File: src/rtl/mult_hilo_ctrl_if.sv
// Bundle between the MULT sequencer, the datapath/control unit and the Booth multiplier.
//   slave  : the sequencer (mult_hilo_ctrl)
//   master : the surrounding datapath, control unit and multiplier
// Request side : start, rs_val, rt_val, mthi, mtlo, wr_data
// Multiplier   : mult_a, mult_b, mult_rst_local out; mult_hi, mult_lo back
// Status/regs  : busy, done, hi, lo
interface mult_hilo_ctrl_if #(
  parameter int unsigned WIDTH = 32
);
  logic             start;
  logic [WIDTH-1:0] rs_val;
  logic [WIDTH-1:0] rt_val;
  logic             mthi;
  logic             mtlo;
  logic [WIDTH-1:0] wr_data;
  logic [WIDTH-1:0] mult_hi;
  logic [WIDTH-1:0] mult_lo;
  logic [WIDTH-1:0] mult_a;
  logic [WIDTH-1:0] mult_b;
  logic             mult_rst_local;
  logic             busy;
  logic             done;
  logic [WIDTH-1:0] hi;
  logic [WIDTH-1:0] lo;

  modport slave (
    input  start, rs_val, rt_val, mthi, mtlo, wr_data, mult_hi, mult_lo,
    output mult_a, mult_b, mult_rst_local, busy, done, hi, lo
  );

  modport master (
    output start, rs_val, rt_val, mthi, mtlo, wr_data, mult_hi, mult_lo,
    input  mult_a, mult_b, mult_rst_local, busy, done, hi, lo
  );
endinterface

File: src/rtl/mult_hilo_ctrl.sv
// Sequencer for a multi-cycle Booth multiplier plus the architectural HI/LO registers.
// Accepts a MULT in IDLE, latches the operands, strobes the multiplier's local reset for one
// cycle to load them, counts ITER iteration edges, then captures the product into HI/LO and
// pulses done. mthi/mtlo writes are serviced only in IDLE.
// Ports:
//   clk   : rising-edge clock
//   reset : asynchronous, active-high
//   bus   : mult_hilo_ctrl_if slave modport (requests, multiplier link, busy/done, HI/LO)
module mult_hilo_ctrl #(
  parameter int unsigned WIDTH = 32,
  parameter int unsigned ITER  = 32,
  parameter int unsigned CNT_W = 6
) (
  input  logic             clk,
  input  logic             reset,
  mult_hilo_ctrl_if.slave  bus
);

  localparam logic [1:0] StIdle    = 2'd0;
  localparam logic [1:0] StLoad    = 2'd1;
  localparam logic [1:0] StRun     = 2'd2;
  localparam logic [1:0] StCapture = 2'd3;

  // Counter value seen on the ITER-th RUN edge.
  localparam logic [CNT_W-1:0] CntLast = CNT_W'(ITER - 1);

  logic [1:0]       state_q, state_d;
  logic [CNT_W-1:0] cnt_q, cnt_d;
  logic [WIDTH-1:0] mult_a_q, mult_a_d;
  logic [WIDTH-1:0] mult_b_q, mult_b_d;
  logic [WIDTH-1:0] hi_q, hi_d;
  logic [WIDTH-1:0] lo_q, lo_d;
  logic             done_q, done_d;

  always_comb begin
    state_d  = state_q;
    cnt_d    = cnt_q;
    mult_a_d = mult_a_q;
    mult_b_d = mult_b_q;
    hi_d     = hi_q;
    lo_d     = lo_q;
    done_d   = 1'b0;
    case (state_q)
      StIdle: begin
        // start wins over a simultaneous mthi/mtlo, which are then dropped.
        if (bus.start) begin
          mult_a_d = bus.rs_val;
          mult_b_d = bus.rt_val;
          state_d  = StLoad;
        end else begin
          if (bus.mthi) hi_d = bus.wr_data;
          if (bus.mtlo) lo_d = bus.wr_data;
        end
      end
      StLoad: begin
        cnt_d   = '0;
        state_d = StRun;
      end
      StRun: begin
        cnt_d = cnt_q + 1'b1;
        if (cnt_q == CntLast) state_d = StCapture;
      end
      StCapture: begin
        hi_d    = bus.mult_hi;
        lo_d    = bus.mult_lo;
        done_d  = 1'b1;
        state_d = StIdle;
      end
      default: state_d = StIdle;
    endcase
  end

  always_ff @(posedge clk or posedge reset) begin
    if (reset) begin
      state_q  <= StIdle;
      cnt_q    <= '0;
      mult_a_q <= '0;
      mult_b_q <= '0;
      hi_q     <= '0;
      lo_q     <= '0;
      done_q   <= 1'b0;
    end else begin
      state_q  <= state_d;
      cnt_q    <= cnt_d;
      mult_a_q <= mult_a_d;
      mult_b_q <= mult_b_d;
      hi_q     <= hi_d;
      lo_q     <= lo_d;
      done_q   <= done_d;
    end
  end

  // Status is decoded from the state register so an async reset clears it immediately.
  assign bus.mult_a         = mult_a_q;
  assign bus.mult_b         = mult_b_q;
  assign bus.mult_rst_local = (state_q == StLoad);
  assign bus.busy           = (state_q != StIdle);
  assign bus.done           = done_q;
  assign bus.hi             = hi_q;
  assign bus.lo             = lo_q;

endmodule

File: src/flat_wrapper.sv
// flat-port wrapper written by rule: the top's interface ports become plain ports
module mult_hilo_ctrl_flat 
#(
  parameter int unsigned WIDTH = 32,
  parameter int unsigned ITER  = 32,
  parameter int unsigned CNT_W = 6
)
  (clk, reset, bus_start, bus_rs_val, bus_rt_val, bus_mthi, bus_mtlo, bus_wr_data, bus_mult_hi, bus_mult_lo, bus_mult_a, bus_mult_b, bus_mult_rst_local, bus_busy, bus_done, bus_hi, bus_lo);
  mult_hilo_ctrl_if #(.WIDTH(WIDTH)) bus_i ();
  input  logic clk;
  input  logic reset;
  input wire logic [$bits(bus_i.start)-1:0] bus_start;
  input wire logic [$bits(bus_i.rs_val)-1:0] bus_rs_val;
  input wire logic [$bits(bus_i.rt_val)-1:0] bus_rt_val;
  input wire logic [$bits(bus_i.mthi)-1:0] bus_mthi;
  input wire logic [$bits(bus_i.mtlo)-1:0] bus_mtlo;
  input wire logic [$bits(bus_i.wr_data)-1:0] bus_wr_data;
  input wire logic [$bits(bus_i.mult_hi)-1:0] bus_mult_hi;
  input wire logic [$bits(bus_i.mult_lo)-1:0] bus_mult_lo;
  output wire logic [$bits(bus_i.mult_a)-1:0] bus_mult_a;
  output wire logic [$bits(bus_i.mult_b)-1:0] bus_mult_b;
  output wire logic [$bits(bus_i.mult_rst_local)-1:0] bus_mult_rst_local;
  output wire logic [$bits(bus_i.busy)-1:0] bus_busy;
  output wire logic [$bits(bus_i.done)-1:0] bus_done;
  output wire logic [$bits(bus_i.hi)-1:0] bus_hi;
  output wire logic [$bits(bus_i.lo)-1:0] bus_lo;
  assign bus_i.start = bus_start;
  assign bus_i.rs_val = bus_rs_val;
  assign bus_i.rt_val = bus_rt_val;
  assign bus_i.mthi = bus_mthi;
  assign bus_i.mtlo = bus_mtlo;
  assign bus_i.wr_data = bus_wr_data;
  assign bus_i.mult_hi = bus_mult_hi;
  assign bus_i.mult_lo = bus_mult_lo;
  assign bus_mult_a = bus_i.mult_a;
  assign bus_mult_b = bus_i.mult_b;
  assign bus_mult_rst_local = bus_i.mult_rst_local;
  assign bus_busy = bus_i.busy;
  assign bus_done = bus_i.done;
  assign bus_hi = bus_i.hi;
  assign bus_lo = bus_i.lo;
  mult_hilo_ctrl #(.WIDTH(WIDTH), .ITER(ITER), .CNT_W(CNT_W)) u_core (.clk(clk), .reset(reset), .bus(bus_i));
endmodule
File: config.mk
export PLATFORM = asap7
export DESIGN_NAME = mult_hilo_ctrl_flat
export DESIGN_NICKNAME = d
export VERILOG_FILES = /design/src/rtl/mult_hilo_ctrl_if.sv /design/src/rtl/mult_hilo_ctrl.sv /design/src/flat_wrapper.sv
export SDC_FILE = /design/constraint.sdc
export NUM_CORES = 1
export LEC_CHECK = 0
export BUFFER_PORTS_ARGS = -buffer_cell BUFx2_ASAP7_75t_R
export CORE_ASPECT_RATIO = 0.5
export CORE_MARGIN = 1
export CORE_UTILIZATION = 30
export CORNER = TC
export DETAILED_ROUTE_END_ITERATION = 16
export PLACE_DENSITY = 0.52
export SYNTH_ARGS = -nofsm -noshare
export SYNTH_HDL_FRONTEND = slang
export SYNTH_SLANG_ARGS = --single-unit
File: constraint.sdc
# times in ps, capacitances in fF
create_clock -name clk -period 460 [get_ports clk]
set_input_delay 23 -clock clk [delete_from_list [all_inputs] [get_ports clk]]
set_output_delay 23 -clock clk [all_outputs]
set_load 2 [all_outputs]
==> impl_metrics.ini, run 1 <==
[clock_network]
root_buffer = BUFx8
htree_levels = 4
cts_resized = 0
cts_tree = done
cts.path.max_buffers = 2
cts_hold_buffers = 238
cts_buffers = 17
clock-sinks = 137
cts_post_setup_buffers_inserted = 0
path_clk_slew_ps = 12
insertion_delay_ps = 79

[detailed_routing]
wl_m4_um = 147
drt-pass1-iter-count = 3
drtAntennaViolNets = 0
via_count = 8626
wirelength_um = 2702
wl_m3_um = 1477
drc_errors = 0
via_per_inst = 5.755
route.layer.m2.wl_um = 829
drt-initial-drc-count = 149
wl_per_cell_um = 1.803

[timing]
finalHoldViolations = 0
slew_viol_final = 0
fin_crit_sh = 0.7887
timing.fmax_mhz = 2756
fin_tns_setup_ps = 0
setup_violations = 0
rsz0062_at_grt = false
fin_crit_ps = 362.8
layout_setup_ws_ps = 97.18
relSlewSlack = 0.1360
skew_ps = 6.373
tightest_slew_ps = 276.5
hold_ws_ps = 0.6561

[run_status]
status = completed

[yosys]
ys_types = 25
synthCells = 704
ys_seq_elements = 137
seq_area_frac_synth = 0.5212
syn-mean-instance-area_um2 = 0.1415
yosys_warnings = 1
synth.cell_area_um2 = 99.64

[floorplan]
rows = 47
die_h_um = 14.89
die_width_um = 27.77
start_util = 0.3055
core_area_um2 = 326.2
dieArea_um2 = 413.5
ios = 296

[setup_path]
worst-path-max-fanout = 37
rr_worst_depth = 7
startpoint = u_core.state_q[1]$_DFFE_PP0P_
r2r_slack_ps = 97
endpoint = u_core.bus.hi[0]$_DFFE_PP0P_
r2r_end = u_core.bus.hi[0]$_DFFE_PP0P_
critPathRequiredTime_ps = 518
cp-start-kind = register
path_class = register to register
endpoint_kind = register
arrival_ps = 421
reg2reg_from = u_core.state_q[1]$_DFFE_PP0P_

[grt]
grtUsageTotal = 0.08106
grt_max_degree = 90
grt_pass1_wl_um = 4246
grt_overflow = 0
grt_pass1_vias = 8703

[place]
dp_cells = 1223
port_buffers = 295
place.gp.congestion = 0.5556
dp_hpwl_um = 1964
pre_cts_ws_ps = 123.0

[finish]
drive_above_1_share = 0.5467
final_cell_mix = BUFx2, INVx1, DFFASRHQNx1, TIEHIx1
fillCellCount = 1745
post-route-util = 0.4641
num_antenna_cells = 0
syn_to_final_growth_pct = 51.92
nNetsFinal = 1537
mostFrequentLayoutCell = BUFx2
fin_cells = 1499

[power]
vdd_ir_drop_max_mv = 4.029
p_leak_nw = 109.7
power_density_nw_per_um2 = 14890

[worst_hold_path]
hold_path.class = primary input to asynchronous set/reset pin

[job]
maxCapViolCount = 0
==> worst min-delay path by stage <==
stage	from	end	slack, ps	cells past startpoint
floorplan	bus_rs_val[0]	u_core.bus.mult_a[0]$_DFFE_PP0P_	34	1
global placement	bus_rt_val[28]	u_core.bus.mult_b[28]$_DFFE_PP0P_	50	2
detailed placement	bus_rs_val[0]	u_core.bus.mult_a[0]$_DFFE_PP0P_	50	2
CTS	bus_rt_val[2]	u_core.bus.mult_b[2]$_DFFE_PP0P_	0.03	4
global route	bus_rs_val[9]	u_core.bus.mult_a[9]$_DFFE_PP0P_	0.1	4
finish	reset	u_core.bus.hi[12]$_DFFE_PP0P_	0.7	4
==> flip-flops by register name, indices dropped and copies added (netlist names) <==
signal	cells
u_core.bus.mult_b	32
u_core.bus.done	1
u_core.bus.mult_a	32
u_core.bus.lo	32
u_core.cnt_q	6
u_core.state_q	2
u_core.bus.hi	32
==> worst max-delay path, cell delays in order (launching register included) <==
cell         delay, ps
DFFASRHQNx1         55
BUFx3               34
OR2x2               51
INVx2               60
BUFx6f              43
AO21x1              31
BUFx2               18
OA21x2              19
==> per-layer routing <==
layer / vias to the layer above / track usage
M1: 3360 / -
M2: 4538 / 0.1403
M3: 446 / 0.1822
M4: 278 / 0.02454
M5: 2 / 0.04696
M6: 2 / 0
M7: - / 0
==> cell type report <==
| type | count | area, µm² | area share |
|---|---|---|---|
| Multi-Input combinational cell | 383 | 36.13 | 0.2387 |
| Clock inverter | 1 | 0.07290 | 0.0004816 |
| Tie cell | 137 | 5.992 | 0.03959 |
| Clock buffer | 27 | 6.736 | 0.04450 |
| Inverter | 143 | 6.313 | 0.04171 |
| Sequential cell | 137 | 51.93 | 0.3431 |
| Tap cell | 118 | 3.441 | 0.02273 |
| Timing Repair Buffer | 553 | 40.75 | 0.2692 |
==> where the power goes <==
group	leakage (nW)	internal [W]	switching, W
Combinational	73.7	0.000558	0.000492
Sequential	25.6	0.000621	0.000128
Clock	10.4	0.000302	0.000153
==> logic make-up after synthesis <==
family / Yosys count / share of synthesized area
AND/OR/NAND/NOR: 176 / 0.1557
flip-flops: 137 / 0.5212
XOR/XNOR: 2 / 0.003219
buffers and inverters: 183 / 0.1157
other: 1 / 0.0004390
AO/OA/AOI/OAI: 205 / 0.2037
==> through the flow <==
| step | total power (W) | instance area (µm²) |
|---|---|---|
| finish | 0.002254 | 151.4 |
| global route | 0.002340 | 151.4 |
| CTS | 0.002268 | 150.6 |
| detailed placement | 0.001731 | 126.5 |
| global placement | 0.001725 | 126.5 |
| floorplan | 0.001503 | 105.6 |
==> cell usage after synthesis (all sizes together) <==
cell | n | area, µm²
AND2 | 33 | 2.887
AND3 | 1 | 0.08748
AO21 | 67 | 5.876
AO32 | 3 | 0.3499
BUF | 40 | 5.278
DFFASRHQN | 137 | 51.93
INV | 143 | 6.255
NAND2 | 130 | 11.43
NOR2 | 2 | 0.1750
OA21 | 129 | 13.17
OA211 | 1 | 0.1166
OA31 | 2 | 0.4374
OAI21 | 3 | 0.3499
OR2 | 3 | 0.2624
OR3 | 4 | 0.3499
OR4 | 2 | 0.2041
OR5 | 1 | 0.1166
TIEHI | 1 | 0.04374
XOR2 | 2 | 0.3208
Power figures use the tool's default switching activity.
==> run 2: changes to the inputs <==
==> constraint.sdc (replaced) <==
# times in ps, capacitances in fF
create_clock -name clk -period 345 [get_ports clk]
set_input_delay 17.25 -clock clk [delete_from_list [all_inputs] [get_ports clk]]
set_output_delay 17.25 -clock clk [all_outputs]
set_load 2 [all_outputs]
==> impl_metrics.ini, run 2 (synthesized netlist as in run 1, its figures left out) <==
[run_status]
status = completed

[floorplan]
rows = 47
start_util = 0.3055
die_h_um = 14.89
dieArea_um2 = 413.5
die_width_um = 27.77
ios = 296
core_area_um2 = 326.2

[setup_path]
rr_worst_depth = 5
r2r_end = u_core.bus.hi[15]$_DFFE_PP0P_
r2r_slack_ps = 33
arrival_ps = 368
cp_top_family = compound AO/OA/AOI/OAI gates
critPathRequiredTime_ps = 401
critPathBufInv = 1
slowest_stage = OA31x2
path_class = register to register
worst-path-max-fanout = 58
path_cells = OR2x2 -> OA31x2 -> BUFx10 -> NAND2x1 -> OA21x2
endpoint_kind = register
max_stage_delay_ps = 62
reg2reg_from = u_core.state_q[1]$_DFFE_PP0P_
cp-start-kind = register

[clock_network]
clock-sinks = 137
root_buffer = BUFx8
cts_resized = 0
htree_levels = 4
cts_tree = done
path_clk_slew_ps = 12
cts.path.max_buffers = 2
insertion_delay_ps = 80
cts_post_setup_buffers_inserted = 0
cts_hold_buffers = 252
cts_buffers = 17

[detailed_routing]
drt-initial-drc-count = 125
drt-pass1-iter-count = 3
wl_per_cell_um = 1.715
drc_errors = 0
via_count = 9245
via_per_inst = 5.661
wirelength_um = 2801
drtAntennaViolNets = 0

[timing]
timing.fmax_mhz = 3204
relSlewSlack = 0.4494
fin_crit_ps = 312.1
tightest_slew_ps = 176.2
finalHoldViolations = 0
fin_tns_setup_ps = 0
setup_violations = 0
fin_crit_sh = 0.9046
rsz0062_at_grt = false
skew_ps = 8.488
hold_ws_ps = 2.539
slew_viol_final = 0

[power]
switchingPower_w = 0.001076
p_comb_frac = 0.488
sequentialPowerShare = 0.317
p_int_w = 0.002073
p_sw_frac = 0.3416
vdd_ir_drop_max_mv = 5.064
p_leak_nw = 119.8
power_density_nw_per_um2 = 19500
clkPwrFrac = 0.195

[grt]
grt_max_degree = 67
grtUsageTotal = 0.08127
grt_pass1_vias = 8776
grt_pass1_wl_um = 4265
grt_overflow = 0

[finish]
fillCellCount = 1765
nNetsFinal = 1669
mostFrequentLayoutCell = BUFx2
num_antenna_cells = 0
fin_cells = 1633
syn_to_final_growth_pct = 62.01
drive_above_1_share = 0.5868
final_cell_mix = BUFx2, INVx1, DFFASRHQNx1, TIEHIx1
post-route-util = 0.4949

[worst_hold_path]
min-delay-start = bus_mthi
hold_path.class = primary input to register
hold_path_end = u_core.bus.hi[30]$_DFFE_PP0P_
hold_depth = 4

[place]
place.gp.congestion = 0.5531
dp_cells = 1226
dp_hpwl_um = 1952
port_buffers = 295

[job]
maxCapViolCount = 0
run 2: worst max path at each step:
stage,startpoint,endpoint,slack (ps),cells after the start
CTS,u_core.state_q[1]$_DFFE_PP0P_,u_core.bus.hi[9]$_DFFE_PP0P_,36,5
global placement,u_core.state_q[1]$_DFFE_PP0P_,u_core.bus.hi[17]$_DFFE_PP0P_,52,5
detailed placement,u_core.state_q[1]$_DFFE_PP0P_,u_core.bus.hi[9]$_DFFE_PP0P_,47,5
finish,u_core.state_q[1]$_DFFE_PP0P_,u_core.bus.hi[15]$_DFFE_PP0P_,33,5
global route,u_core.state_q[0]$_DFFE_PP0P_,u_core.bus.hi[15]$_DFFE_PP0P_,22,5
floorplan,u_core.state_q[1]$_DFFE_PP0P_,u_core.cnt_q[5]$_DFFE_PP0P_,115,5
run 2: worst reg2reg max path: stages (launching register included):
cell	delay, ps
DFFASRHQNx1	59
OR2x2	59
OA31x2	63
BUFx10	45
NAND2x1	39
OA21x2	24
run 2: area by class of cell:
| class | instances | area [µm²] | share of cell area |
|---|---|---|---|
| sequential | 137 | 51.93 | 0.3217 |
| timing repair buffer | 685 | 50.65 | 0.3138 |
| multi-input combinational | 383 | 36.13 | 0.2238 |
| clock buffer | 25 | 6.561 | 0.04064 |
| inverter | 143 | 6.313 | 0.03911 |
| tie | 137 | 5.992 | 0.03712 |
| tap | 118 | 3.441 | 0.02131 |
| clock inverter | 5 | 0.4082 | 0.002529 |
run 2: stage by stage:
| step | cell area, µm² | setup slack, ps | total power (W) |
|---|---|---|---|
| 2_1_floorplan | 105.6 | 115.0 | 0.002002 |
| 3_3_place_gp | 127.0 | 52.08 | 0.002309 |
| 3_5_place_dp | 127.0 | 47.15 | 0.002315 |
| 4_1_cts | 152.3 | 36.32 | 0.003112 |
| 5_1_grt | 161.4 | 21.53 | 0.003266 |
| 6_report | 161.4 | 32.91 | 0.003148 |
run 2: per-layer routing:
layer | GRT usage | routed length [µm]
M5 | 0.04823 | 265
M3 | 0.1823 | 1514
M4 | 0.02398 | 152
M2 | 0.1407 | 869
M6 | 0 | 0
M7 | 0 | 0
run 2: power groups by stage:
stage               Clock (W)  Sequential [W]  Combinational (W)
floorplan                   0        0.000986            0.00102
global placement            0         0.00101            0.00130
detailed placement          0         0.00100            0.00131
CTS                  0.000623        0.000998            0.00149
global route         0.000641         0.00101            0.00161
finish               0.000614        0.000998            0.00154
